--- src/rtl/mac_pkg.sv ---
// Shared types and defaults for the MAC sequencer, its datapath and the fsm.
package mac_pkg;

  localparam int DEF_WIDTH     = 4;
  localparam int DEF_DEPTH     = 8;
  localparam int DEF_ACC_WIDTH = 8;

  typedef enum logic [1:0] {
    IDLE  = 2'd0,
    FETCH = 2'd1,
    DRAIN = 2'd2,
    DONE  = 2'd3
  } mac_state_e;

  function automatic int clog2(input int n);
    int r;
    int v;
    r = 0;
    v = n - 1;
    while (v > 0) begin
      r = r + 1;
      v = v >> 1;
    end
    return r;
  endfunction

endpackage

--- src/rtl/mac_acc.sv ---
// Registered multiply-accumulate with clear and enable.
// MAC_SATURATE_EN selects clamping with a sticky overflow flag.
module mac_acc
  import mac_pkg::*;
#(
  parameter int WIDTH     = DEF_WIDTH,
  parameter int ACC_WIDTH = DEF_ACC_WIDTH
) (
  input  logic                 i_clk,
  input  logic                 i_rst_n,
  input  logic                 i_clr,
  input  logic                 i_en,
  input  logic [WIDTH-1:0]     i_a,
  input  logic [WIDTH-1:0]     i_b,
`ifdef MAC_SATURATE_EN
  output logic                 o_ovf,
`endif
  output logic [ACC_WIDTH-1:0] o_acc
);

  logic [2*WIDTH-1:0]   w_prod;
  logic [ACC_WIDTH-1:0] r_acc;

  assign w_prod = {{WIDTH{1'b0}}, i_a} * {{WIDTH{1'b0}}, i_b};
  assign o_acc  = r_acc;

`ifdef MAC_SATURATE_EN
  // Sum is wide enough that no addition can wrap before the clamp test.
  localparam int SW = ACC_WIDTH + 2*WIDTH + 1;

  logic [SW-1:0] w_sum;
  logic          w_over;
  logic          r_ovf;

  assign w_sum  = SW'(r_acc) + SW'(w_prod);
  assign w_over = |w_sum[SW-1:ACC_WIDTH];
  assign o_ovf  = r_ovf;

  always_ff @(posedge i_clk or negedge i_rst_n) begin
    if (!i_rst_n) begin
      r_acc <= '0;
      r_ovf <= 1'b0;
    end else if (i_clr) begin
      r_acc <= '0;
      r_ovf <= 1'b0;
    end else if (i_en) begin
      if (w_over) begin
        r_acc <= '1;
        r_ovf <= 1'b1;
      end else begin
        r_acc <= w_sum[ACC_WIDTH-1:0];
      end
    end
  end
`else
  logic [ACC_WIDTH-1:0] w_sum;

  assign w_sum = r_acc + ACC_WIDTH'(w_prod);

  always_ff @(posedge i_clk or negedge i_rst_n) begin
    if (!i_rst_n) begin
      r_acc <= '0;
    end else if (i_clr) begin
      r_acc <= '0;
    end else if (i_en) begin
      r_acc <= w_sum;
    end
  end
`endif

endmodule

--- src/rtl/mac_sequencer.sv ---
// Sequences one MAC pass over DEPTH operand pairs from a 1-cycle store.
// Define MAC_SATURATE_EN for a clamping accumulator and OVF_OUT.
module mac_sequencer
  import mac_pkg::*;
#(
  parameter int WIDTH     = DEF_WIDTH,
  parameter int DEPTH     = DEF_DEPTH,
  parameter int ACC_WIDTH = DEF_ACC_WIDTH
) (
  input  logic                    CLK,
  input  logic                    RESET_IN,
  input  logic                    CLR_IN,
  input  logic                    RUN_IN,
  input  logic [WIDTH-1:0]        A_IN,
  input  logic [WIDTH-1:0]        B_IN,
  output logic [clog2(DEPTH)-1:0] ADDR_OUT,
  output logic                    RD_OUT,
  output logic [ACC_WIDTH-1:0]    ACC_OUT,
  output logic                    BUSY_OUT,
`ifdef MAC_SATURATE_EN
  output logic                    OVF_OUT,
`endif
  output logic                    DONE_OUT
);

  localparam int            AW   = clog2(DEPTH);
  localparam logic [AW-1:0] LAST = AW'(DEPTH - 1);

  mac_state_e    r_state;
  logic [AW-1:0] r_addr;
  logic          r_rd;
  logic          r_busy;
  logic          r_done;
  logic          w_clr;
  logic          w_en;

  assign ADDR_OUT = r_addr;
  assign RD_OUT   = r_rd;
  assign BUSY_OUT = r_busy;
  assign DONE_OUT = r_done;

  // Address 0 is only on the bus during the first FETCH cycle,
  // so a non-zero address marks valid operands from the prior cycle.
  assign w_clr = CLR_IN | ((r_state == IDLE) & RUN_IN);
  assign w_en  = ((r_state == FETCH) & (r_addr != '0))
               | (r_state == DRAIN);

  always_ff @(posedge CLK or negedge RESET_IN) begin
    if (!RESET_IN) begin
      r_state <= IDLE;
      r_addr  <= '0;
      r_rd    <= 1'b0;
      r_busy  <= 1'b0;
      r_done  <= 1'b0;
    end else begin
      r_done <= 1'b0;
      unique case (r_state)
        IDLE: begin
          if (!CLR_IN && RUN_IN) begin
            r_addr  <= '0;
            r_rd    <= 1'b1;
            r_busy  <= 1'b1;
            r_state <= FETCH;
          end
        end
        FETCH: begin
          if (CLR_IN) begin
            r_addr  <= '0;
            r_rd    <= 1'b0;
            r_busy  <= 1'b0;
            r_state <= IDLE;
          end else if (r_addr == LAST) begin
            r_rd    <= 1'b0;
            r_state <= DRAIN;
          end else begin
            r_addr <= r_addr + 1'b1;
          end
        end
        DRAIN: begin
          r_busy <= 1'b0;
          if (CLR_IN) begin
            r_addr  <= '0;
            r_rd    <= 1'b0;
            r_state <= IDLE;
          end else begin
            r_done  <= 1'b1;
            r_state <= DONE;
          end
        end
        DONE: begin
          if (CLR_IN) begin
            r_addr <= '0;
          end
          r_state <= IDLE;
        end
      endcase
    end
  end

  mac_acc #(
    .WIDTH    (WIDTH),
    .ACC_WIDTH(ACC_WIDTH)
  ) u_acc (
    .i_clk  (CLK),
    .i_rst_n(RESET_IN),
    .i_clr  (w_clr),
    .i_en   (w_en),
    .i_a    (A_IN),
    .i_b    (B_IN),
`ifdef MAC_SATURATE_EN
    .o_ovf  (OVF_OUT),
`endif
    .o_acc  (ACC_OUT)
  );

endmodule

--- config.mk ---
export PLATFORM = ihp-sg13g2
export DESIGN_NAME = mac_sequencer
export DESIGN_NICKNAME = d
export VERILOG_FILES = /design/src/rtl/mac_pkg.sv /design/src/rtl/mac_acc.sv /design/src/rtl/mac_sequencer.sv
export SDC_FILE = /design/constraint.sdc
export NUM_CORES = 1
export LEC_CHECK = 0
export ABC_AREA = 1
export ABC_CLOCK_PERIOD_IN_PS = 1600
export BUFFER_PORTS_ARGS = -buffer_cell sg13g2_buf_2
export CAP_MARGIN = 20
export CORE_MARGIN = 20
export CORE_UTILIZATION = 40
export CTS_BUF_LIST = sg13g2_buf_4
export CTS_CLUSTER_SIZE = 6
export DETAILED_ROUTE_END_ITERATION = 7
export SLEW_MARGIN = 20
export SYNTH_ARGS = -nofsm -noshare
export SYNTH_HDL_FRONTEND = slang
export SYNTH_HIERARCHICAL = 1
export SYNTH_SLANG_ARGS = --single-unit
--- constraint.sdc ---
create_clock -name CLK -period 1.6 [get_ports CLK]
set_clock_uncertainty 0.15 [all_clocks]
set_input_delay 0.08 -clock CLK [delete_from_list [all_inputs] [get_ports CLK]]
set_output_delay 0.08 -clock CLK [all_outputs]
set_load 0.005 [all_outputs]
--- ihp-sg13g2_excerpts/config.mk ---
# Some lines of ihp-sg13g2/config.mk
# The design's config.mk overrides what is set with ?=.
export DONT_USE_CELLS += \
sg13g2_lgcp_1 \
sg13g2_sighold \
sg13g2_slgcp_1 \
sg13g2_dfrbp_2
export CORE_MARGIN ?= 17.5
export PLACE_DENSITY ?= 0.65
export MIN_ROUTING_LAYER    ?= Metal2
export MAX_ROUTING_LAYER    ?= Metal5
--- ihp-sg13g2_excerpts/tech.lef ---
# Some lines of ihp-sg13g2/lef/sg13g2_tech.lef
LAYER Metal1
  TYPE ROUTING ;
  DIRECTION HORIZONTAL ;
  PITCH 0.42 ;
  WIDTH 0.16 ;
END Metal1
LAYER Metal2
  TYPE ROUTING ;
  DIRECTION VERTICAL ;
  PITCH 0.48 ;
  WIDTH 0.20 ;
END Metal2
LAYER Metal3
  TYPE ROUTING ;
  DIRECTION HORIZONTAL ;
  PITCH 0.42 ;
  WIDTH 0.20 ;
END Metal3
LAYER Metal4
  TYPE ROUTING ;
  DIRECTION VERTICAL ;
  PITCH 0.48 ;
  WIDTH 0.20 ;
END Metal4
LAYER Metal5
  TYPE ROUTING ;
  DIRECTION HORIZONTAL ;
  PITCH 0.42 ;
  WIDTH 0.20 ;
END Metal5
# Some lines of ihp-sg13g2/lef/sg13g2_stdcell.lef
SITE CoreSite
  CLASS CORE ;
  SIZE 0.48 BY 3.78 ;
END CoreSite
--- ihp-sg13g2_excerpts/setRC.tcl ---
# Some lines of ihp-sg13g2/setRC.tcl
# Resistance in kohm and capacitance in pF, per um of wire. Final timing uses extracted values instead.
set_layer_rc -layer Metal2 -resistance 2.53519E-03 -capacitance 1.69121E-04
set_layer_rc -layer Metal3 -resistance 1.54329E-03 -capacitance 1.82832E-04
set_layer_rc -layer Metal4 -resistance 6.31424E-04 -capacitance 1.66454E-04
set_layer_rc -layer Metal5 -resistance 6.84051E-04 -capacitance 8.57431E-05
set_wire_rc -signal -resistance 2.07259E-03 -capacitance 1.73072E-04
set_wire_rc -clock -resistance 2.48603E-03 -capacitance 1.44812E-04
--- ihp-sg13g2_excerpts/cells.lib ---
/* Parts of the Liberty data used for synthesis and timing (excerpt, values as in the source). It
   holds, for a selection of cell families, the type with the most total area after synthesis. Some
   cells of the worst setup path after layout are included. Some of that path's arcs have their
   delay table, in full. Other cells, attributes and tables are omitted. */
/* ihp-sg13g2/lib/sg13g2_stdcell_typ_1p20V_25C.lib */
library (sg13g2_stdcell_typ_1p20V_25C) {
  delay_model : table_lookup;
  capacitive_load_unit (1,pf);
  leakage_power_unit : "1pW";
  time_unit : "1ns";
  voltage_unit : "1V";
  nom_temperature : 25;
  nom_voltage : 1.2;
  operating_conditions (sg13g2_stdcell_typ_1p20V_25C) {
    process : 1;
    temperature : 25;
    voltage : 1.2;
  }
  lu_table_template (TIMING_DELAY_7x7ds1) {
    variable_1 : input_net_transition;
    variable_2 : total_output_net_capacitance;
  }
  cell (sg13g2_a21oi_2) {
    area : 14.5152;
    pin (Y) {
      direction : "output";
      function : "!((A1*A2)+B1)";
      timing () {
        related_pin : "A1";
        timing_sense : negative_unate;
        timing_type : combinational;
        cell_rise (TIMING_DELAY_7x7ds1) {
          index_1 ("0.0186, 0.0966, 0.174, 0.3294, 0.6408, 1.263, 2.5074");
          index_2 ("0.001, 0.0468, 0.078, 0.1296, 0.216, 0.36, 0.6");
          values ( \
            "0.0426892, 0.17852, 0.269002, 0.418546, 0.668609, 1.08553, 1.78121", \
            "0.0672979, 0.210893, 0.301835, 0.45173, 0.702437, 1.11971, 1.81559", \
            "0.0802396, 0.238021, 0.330107, 0.480263, 0.7311, 1.14825, 1.84389", \
            "0.0951889, 0.285704, 0.384, 0.537452, 0.789222, 1.20678, 1.90207", \
            "0.110399, 0.361723, 0.476112, 0.64425, 0.905577, 1.32634, 2.02224", \
            "0.124845, 0.46811, 0.612654, 0.813549, 1.10723, 1.55231, 2.25791", \
            "0.1438, 0.608124, 0.804323, 1.06648, 1.4228, 1.93615, 2.69882" \
          );
        }
      }
    }
    pin (A1) {
      direction : "input";
      capacitance : 0.00581304;
    }
    pin (A2) {
      direction : "input";
      capacitance : 0.00608028;
    }
    pin (B1) {
      direction : "input";
      capacitance : 0.00564011;
    }
  }
  cell (sg13g2_buf_1) {
    area : 7.2576;
    pin (X) {
      direction : "output";
      function : "A";
      timing () {
        related_pin : "A";
        timing_sense : positive_unate;
        timing_type : combinational;
        cell_rise (TIMING_DELAY_7x7ds1) {
          index_1 ("0.0186, 0.0966, 0.174, 0.3294, 0.6408, 1.263, 2.5074");
          index_2 ("0.001, 0.0234, 0.039, 0.0648, 0.108, 0.18, 0.3");
          values ( \
            "0.0497009, 0.115315, 0.158891, 0.230819, 0.350969, 0.551218, 0.884669", \
            "0.0829743, 0.149228, 0.192875, 0.26469, 0.385024, 0.585176, 0.91895", \
            "0.103788, 0.170779, 0.214343, 0.286279, 0.406452, 0.606907, 0.940268", \
            "0.132908, 0.202704, 0.246186, 0.317797, 0.437829, 0.63809, 0.971759", \
            "0.172056, 0.249008, 0.292117, 0.363637, 0.483223, 0.683356, 1.01661", \
            "0.224761, 0.315172, 0.358203, 0.429152, 0.5489, 0.747993, 1.08054", \
            "0.295565, 0.406667, 0.45348, 0.525325, 0.64542, 0.845755, 1.1786" \
          );
        }
      }
    }
    pin (A) {
      direction : "input";
      capacitance : 0.00226339;
    }
  }
  cell (sg13g2_dfrbpq_1) {
    area : 48.9888;
    cell_leakage_power : 510.516;
    pin (Q) {
      direction : "output";
      function : "IQ";
    }
    pin (CLK) {
      direction : "input";
      capacitance : 0.00276968;
    }
    pin (D) {
      direction : "input";
      capacitance : 0.00141962;
    }
    pin (RESET_B) {
      direction : "input";
      capacitance : 0.00508666;
    }
    ff (IQ,IQN) {
      clear : "RESET_B'";
      clocked_on : "CLK";
      next_state : "D";
    }
  }
  cell (sg13g2_nand2_1) {
    area : 7.2576;
    cell_leakage_power : 81.2456;
    pin (Y) {
      direction : "output";
      function : "!(A*B)";
      timing () {
        related_pin : "A";
        timing_sense : negative_unate;
        timing_type : combinational;
        cell_rise (TIMING_DELAY_7x7ds1) {
          index_1 ("0.0186, 0.0966, 0.174, 0.3294, 0.6408, 1.263, 2.5074");
          index_2 ("0.001, 0.0234, 0.039, 0.0648, 0.108, 0.18, 0.3");
          values ( \
            "0.022718, 0.0868603, 0.130096, 0.20142, 0.320847, 0.520133, 0.85146", \
            "0.0437056, 0.129513, 0.174291, 0.246105, 0.365471, 0.565524, 0.89649", \
            "0.0541793, 0.163308, 0.213434, 0.287968, 0.407899, 0.606988, 0.938816", \
            "0.0673349, 0.215685, 0.278617, 0.36541, 0.493274, 0.695091, 1.0268", \
            "0.0822709, 0.29173, 0.37664, 0.49014, 0.644312, 0.865312, 1.20561", \
            "0.0964593, 0.388683, 0.511224, 0.665425, 0.871485, 1.1448, 1.53076", \
            "0.10454, 0.507495, 0.681373, 0.905076, 1.19194, 1.56387, 2.05647" \
          );
        }
      }
    }
    pin (A) {
      direction : "input";
      capacitance : 0.00288593;
    }
    pin (B) {
      direction : "input";
      capacitance : 0.00297812;
    }
  }
  cell (sg13g2_xnor2_1) {
    area : 14.5152;
    cell_leakage_power : 194.767;
    pin (Y) {
      direction : "output";
      function : "!(A^B)";
    }
    pin (A) {
      direction : "input";
      capacitance : 0.00562179;
    }
    pin (B) {
      direction : "input";
      capacitance : 0.00508831;
    }
  }
}
Yosys cells after proc, flatten, opt, wreduce, memory -nomap -nowiden

Index checks and enable logic that the tools add are counted.

Bits in registers: 16
Memories: 0
Output and inout port bits: 14
Bits of input ports: 12
Word-level logic and storage cells: 54
Memory bits (read-only): 0
Bits in latches: 0
RAM bits: 0

Bitwise logic cells: 4
Multipliers: 1
Muxes and demuxes: 20
Equal/unequal tests: 10
Div/mod/pow operators: 0
Add/subtract/negate cells: 2
Reductions and logical operators: 11
Shift-type cells: 0
Magnitude comparators: 0

Operators by type and width:

| kind                                                             | number |
|---|---|
| 8-bit two-way mux                                                | 2 |
| 3-bit two-way mux                                                | 4 |
| 3-bit case mux with 3 select lines                               | 1 |
| 8-bit adder                                                      | 1 |
| 4-bit by 4-bit multiplier with 8-bit output                      | 1 |
| 2-bit two-way mux                                                | 4 |
| 2-bit case mux with 4 select lines                               | 1 |
| 1-bit two-way mux                                                | 6 |
| 1-bit case mux with 3 select lines                               | 2 |
| 3-bit AND reduction                                              | 2 |
| 3-bit nonzero test                                               | 2 |
| 2-bit == test (second input constant)                            | 2 |
| 2-bit by 1-bit != test with 1-bit output (second input constant) | 2 |
| 2-bit != test (second input constant)                            | 2 |
| 4-bit AND reduction                                              | 1 |
| 3-bit by 1-bit adder with 3-bit output (second input constant)   | 1 |
| 3-bit == test (second input constant)                            | 1 |
| 3-bit by 2-bit != test with 1-bit output (second input constant) | 1 |
| 3-bit != test (second input constant)                            | 1 |
| 1-bit AND                                                        | 2 |
| 2-bit by 1-bit == test with 1-bit output (second input constant) | 1 |
| 2-bit logical NOT                                                | 1 |
| 1-bit OR                                                         | 2 |
| 2-bit AND reduction                                              | 1 |
| other kinds (4)                                                  | 4 |

Logic depth before layout (Yosys ltp)

Word-level depth: 5
Depth in mapped cells: 20

Cells and area by module

Netlist, hierarchy kept.

Modules (own cells, without submodules):

| module        | seq. area each (um^2) | area each (um^2) | times used | cells each |
|---|---|---|---|---|
| mac_acc       | 391.9                 | 1772.7           | 1          | 159 |
| mac_sequencer | 391.9                 | 763.9            | 1          | 53 |

Least setup slack after synthesis

No wires, ideal clock.

Kind: in2reg
From: input B_IN[3]
To: register u_acc.r_acc[7] (netlist: u_acc/o_acc[7])
Buffers on the path: 0
Arrival: 1.333 ns
Path slack: 0.000 ns
Required time: 1.333 ns
Cell stages on the path: 15
Cell sequence: nand2_1 nand2_2 nand3_1 and2_1 xnor2_1 xnor2_1 xnor2_1 xnor2_1 o21ai_1 nand2_2 nand2_2 nand2_2 nand3_1 nand3_1 nand2_1

Word-level cells in the longest chain between the ends: 4

Ends and longest elaborated chain:

| item                                        | RTL line            | source |
|---|---|---|
| start: declaration                          | mac_sequencer.sv:15 | `input logic [WIDTH-1:0] B_IN,` |
| 4-bit by 4-bit multiplier with 8-bit output | mac_acc.sv:24       | `assign w_prod = {{WIDTH{1'b0}}, i_a} * {{WIDTH{1'b0}}, i_b};` |
| 8-bit adder                                 | mac_acc.sv:58       | `assign w_sum = r_acc + ACC_WIDTH'(w_prod);` |
| 8-bit two-way mux                           | mac_acc.sv:65       | `end else if (i_en) begin` |
| 8-bit two-way mux                           | mac_acc.sv:63       | `end else if (i_clr) begin` |
| end signal: assignment                      | mac_acc.sv:66       | `r_acc <= w_sum;` |
| end: declaration                            | mac_acc.sv:22       | `logic [ACC_WIDTH-1:0] r_acc;` |

No other way between the ends. The select of a mux whose other input is x is not followed.
A chain may end at the register's enable or synchronous reset.

Worst setup path after layout

From: input B_IN[3]
To: register u_acc.r_acc[6] (netlist: u_acc/o_acc[6])

Same word-level chain as after synthesis.

The excerpt's cells in the synthesized netlist

Instances and area:

| cell             | number | total area (um^2) |
|---|---|---|
| dfrbpq_1         | 16     | 783.8 |
| nand2_1          | 40     | 290.3 |
| xnor2_1          | 16     | 232.2 |
| a21oi_2          | 2      | 29.0 |
| other types (18) | 138    | 1201.1 |
| total            | 212    | 2536.5 |

Slew, load and delay along the final worst setup path

With extracted wires. A load is pins plus wire; the timer also models wire resistance, so a delay can differ from the table's value at that load.

Kind: in2reg
Arrival at the input port: 0.0800 ns

Arc by arc:

| cell     | pins    | transitions  | wire delay to the input (ns) | input slew (ns) | output load (pF) | arc delay (ns) |
|---|---|---|---|---|---|---|
| buf_16   | A -> X  | fall -> fall | 0.0003                       | 0.0005          | 0.0142           | 0.0569 |
| nand2_2  | B -> Y  | fall -> rise | 0.0001                       | 0.0181          | 0.0154           | 0.0450 |
| inv_2    | A -> Y  | rise -> fall | 0.0002                       | 0.0426          | 0.0097           | 0.0345 |
| nand2_2  | A -> Y  | fall -> rise | 0.0001                       | 0.0242          | 0.0182           | 0.0472 |
| nand2_2  | A -> Y  | rise -> fall | 0.0001                       | 0.0475          | 0.0084           | 0.0528 |
| nand2_1  | A -> Y  | fall -> rise | 0.0001                       | 0.0407          | 0.0084           | 0.0518 |
| nand3_1  | B -> Y  | rise -> fall | 0.0001                       | 0.0460          | 0.0123           | 0.1321 |
| buf_1    | A -> X  | fall -> fall | 0.0001                       | 0.1243          | 0.0076           | 0.1093 |
| a21oi_2  | A1 -> Y | fall -> rise | 0.0001                       | 0.0354          | 0.0085           | 0.0706 |
| xnor2_1  | B -> Y  | rise -> rise | 0.0000                       | 0.0622          | 0.0086           | 0.1098 |
| xnor2_1  | B -> Y  | rise -> rise | 0.0001                       | 0.1045          | 0.0107           | 0.1392 |
| buf_1    | A -> X  | rise -> rise | 0.0001                       | 0.1229          | 0.0026           | 0.0949 |
| or2_2    | B -> X  | rise -> rise | 0.0000                       | 0.0252          | 0.0048           | 0.0719 |
| o21ai_1  | B1 -> Y | rise -> fall | 0.0000                       | 0.0273          | 0.0106           | 0.0743 |
| nand2_2  | B -> Y  | fall -> rise | 0.0001                       | 0.0808          | 0.0112           | 0.0618 |
| nand2_2  | A -> Y  | rise -> fall | 0.0001                       | 0.0459          | 0.0094           | 0.0550 |
| nand2_2  | A -> Y  | fall -> rise | 0.0001                       | 0.0433          | 0.0144           | 0.0479 |
| buf_1    | A -> X  | rise -> rise | 0.0001                       | 0.0507          | 0.0052           | 0.0757 |
| nand3b_1 | C -> Y  | rise -> fall | 0.0000                       | 0.0314          | 0.0048           | 0.0873 |
| o21ai_1  | B1 -> Y | fall -> rise | 0.0000                       | 0.0818          | 0.0016           | 0.0480 |

Arrival: 1.5479 ns
Required time: 1.5058 ns
Path slack: -0.0421 ns

==> impl_metrics.csv <==
group,metric,value,unit
status,outcome,"complete, but fails checks",
status,violations,"setup timing",
min_path,hold_end,"u_acc/o_acc[0]",
synthesis,syn_inst,212,
global_route,grt_util_all_layers,5.30,%
clock_tree,cts.sinks,16,
synthesis,synth_seq_area_share,30.9,%
timing,fmax,0.609,GHz
global_route,grt_max_degree,8,
timing,hold_viol,0,
timing,slew_viol_final,0,
timing,drv_fanout,0,
job,drv_cap,0,
final_layout,area_growth,36.1,%
final_layout,multi_input_area,1610,um2
clock_tree,cts_buffer_depth,2,
floorplan,start_util,42.4,%
placed_design,place_ws,-0.214,ns
synthesis,postSynthAreaPerCell,12.0,um2
setup_path,r2r-start,"u_acc/o_acc[1]",
final_layout,regArea,784,um2
placed_design,numPortBuffers,25,
power_and_ir_drop,clkPwrFrac,12.2,%
final_layout,fill_cells,369,
power_and_ir_drop,p_per_area,479,nW/um2
global_route,grt_antenna_before_repair,0,
setup_path,critical_path_arrival,1.55,ns
clock_tree,clk_latency,0.18,ns
min_path,hold_path_depth,6,
floorplan,die_y,120,um
detailed_routing,wl_per_cell,16.7,um
timing,finalCritPeriodShare,103,%
timing,rsz0062_at_grt,"yes",
timing,setup_viol,2,
floorplan,coreArea,5990,um2
synthesis,synth_nets,224,
global_route,grt_pass1_wl,8660,um
detailed_routing,post-route-drc-count,0,
timing,setup_ws,-0.0421,ns
detailed_routing,dr.first_iter.drc_count,46,
setup_path,end_kind,"flip-flop",
detailed_routing,wl_metal3,2040,um
synthesis,syn_area,2540,um2
timing,tightest_slew,0.177,ns
setup_path,reg2reg_depth,13,
detailed_routing,drtPass1Iterations,4,
timing,whs,0.0977,ns
final_layout,drive_gt1_share,20.6,%
clock_tree,cts_tree,"done",
setup_path,crit_type,"in2reg",
detailed_routing,wl_metal4,40,um
timing,fin_crit,1.64,ns
setup_path,worstPathMaxFanout,4,
final_layout,diodes,0,
floorplan,die-area,14300,um2
placed_design,place.gp.congestion,0.481,
global_route,grt.overflow.total,0,
floorplan,well_tap_count,0,
min_path,min_from,"A_IN[0]",
detailed_routing,drt_wl_total,5030,um
power_and_ir_drop,switchingPower,0.520,mW
setup_path,r2r_end,"u_acc/o_acc[6]",
detailed_routing,vias_per_cell,5.05,
clock_tree,cts_max_level,2,
power_and_ir_drop,power.leakage,174,nW
floorplan,die_x,120,um
synthesis,synth_seq_cells,16,
setup_path,startpoint_type,"input port",
floorplan,ioPinCount,26,
power_and_ir_drop,switching_share,31.5,%
clock_tree,clk_transition_reported_paths,0.04,ns
detailed_routing,ant_nets,0,
detailed_routing,vias,1520,
setup_path,critPathRequiredTime,1.51,ns
setup_path,r2r_slack,0.11,ns
floorplan,rows,20,
detailed_routing,wl_metal2,2950,um
final_layout,fin_util,57.7,%
synthesis,yosysWarnings,4,
power_and_ir_drop,seq_power_share,46.8,%
clock_tree,numCtsBuffers,5,
timing,maxSlewHeadroom,92.9,%
clock_tree,clockRootBuffer,"buf_4",
min_path,min_path_type,"in2reg",
power_and_ir_drop,irDropWorstVdd,0.00560,V
final_layout,nNetsFinal,315,
power_and_ir_drop,intPower,1.13,mW
power_and_ir_drop,power_frac_comb,41.0,%
placed_design,hpwl,3920,um
synthesis,ys_types,22,
global_route,grt_pass1_vias,1604,
[cell type report]
| type | count | share of cell area [%] |
|---|---|---|
| Clock buffer | 5 | 2.10 |
| Inverter | 30 | 5.04 |
| Multi-Input combinational cell | 166 | 46.7 |
| Sequential cell | 16 | 22.7 |
| Timing Repair Buffer | 84 | 23.5 |
[worst max-delay path by stage]
stage	from	endpoint	cells past startpoint	slack [ns]
6_report	B_IN[3]	u_acc/o_acc[6]	20	-0.04
5_1_grt	A_IN[2]	u_acc/o_acc[7]	15	-0.23
4_1_cts	A_IN[1]	u_acc/o_acc[7]	18	-0.005
3_5_place_dp	B_IN[2]	u_acc/o_acc[7]	17	-0.21
3_3_place_gp	B_IN[2]	u_acc/o_acc[7]	17	-0.17
2_1_floorplan	B_IN[3]	u_acc/o_acc[7]	15	0.007
[cells by family after synthesis]
group                  synth area share (%)
flip-flops                             30.9
AO/OA/AOI/OAI                          9.80
XOR/XNOR                               11.4
buffers and inverters                  6.87
AND/OR/NAND/NOR                        41.0
[synthesized netlist by cell type]
| cell | number | share of area [%] |
|---|---|---|
| nand3b_1 | 4 | 2.0 |
| and2_1 | 1 | 0.36 |
| nand2b_1 | 5 | 1.8 |
| inv_4 | 1 | 0.43 |
| inv_1 | 26 | 5.6 |
| dfrbpq_1 | 16 | 31 |
| nor3_2 | 1 | 0.64 |
| a21oi_1 | 9 | 3.2 |
| nand2_1 | 40 | 11 |
| a21o_1 | 3 | 1.5 |
| or2_2 | 2 | 0.86 |
| o21ai_1 | 11 | 3.9 |
| nand3_1 | 25 | 8.9 |
| xnor2_1 | 16 | 9.2 |
| nor3_1 | 5 | 1.8 |
| a21oi_2 | 2 | 1.1 |
| nor2b_1 | 2 | 0.72 |
| xor2_1 | 4 | 2.3 |
| inv_2 | 3 | 0.86 |
| nor2_2 | 3 | 1.3 |
| nand2_2 | 12 | 5.2 |
| nor2_1 | 21 | 6.0 |
[sequential cells by signal (all words and copies together) (netlist names)]
register and count:
u_acc/o_acc 8, ADDR_OUT 3, r_state 2, BUSY_OUT 1, DONE_OUT 1, RD_OUT 1
[critical path, stage by stage]
cell and delay [ns]:
buf_16 0.06, nand2_2 0.05, inv_2 0.03, nand2_2 0.05, nand2_2 0.05, nand2_1 0.05, nand3_1 0.13, buf_1 0.11
a21oi_2 0.07, xnor2_1 0.11, xnor2_1 0.14, buf_1 0.09, or2_2 0.07, o21ai_1 0.07, nand2_2 0.06, nand2_2 0.05
nand2_2 0.05, buf_1 0.08, nand3b_1 0.09, o21ai_1 0.05
[through the flow]
step | TNS [ns] | power (mW) | std cells | instance area (um2)
final | -0.0794 | 1.65 | 301 | 3450
after detailed placement | -0.522 | 1.41 | 280 | 3080
after floorplan | 0 | 1.18 | 212 | 2540
after global placement | -0.409 | 1.40 | 280 | 3080
after global routing | -0.568 | 1.78 | 301 | 3450
after CTS | -0.00500 | 1.65 | 299 | 3380
[power groups by stage]
stage | sequential (mW) | combinational, mW | clock [mW]
final | 0.773 | 0.677 | 0.202
after global routing | 0.788 | 0.766 | 0.229
after CTS | 0.775 | 0.669 | 0.210
after detailed placement | 0.781 | 0.628 | 0
after global placement | 0.779 | 0.617 | 0
after floorplan | 0.767 | 0.412 | 0
[layer usage]
layer	part of all wire, %	global-route usage [%]	vias up
Metal5	0	0	-
Metal4	0.80	0	0
Metal1	-	-	862
Metal3	41	8.15	14
Metal2	59	13.8	644
[repair_timing]
action | 4_1_cts | 5_1_grt
gates resized for setup | 6 | 10
hold buffers | 3 | 0
pin swaps | 9 | 18
setup buffers | 11 | 9
endpoints found under the setup margin | 1 | 4
hold endpoints to repair | 8 | 0
[cells in the final DEF (no fill, tap or decap), types with 5 or more instances in the layout]
cell and instances:
buf_1 56, inv_1 26, nand2_1 36, buf_4 6, nand2b_1 5, a21oi_1 7, nor3_1 5, nand2_2 16
o21ai_1 11, buf_2 20, nand3_1 25, nor2_2 5, xnor2_1 16, dfrbpq_1 16, nor2_1 19
No activity file was read; power rests on OpenSTA's default activity.
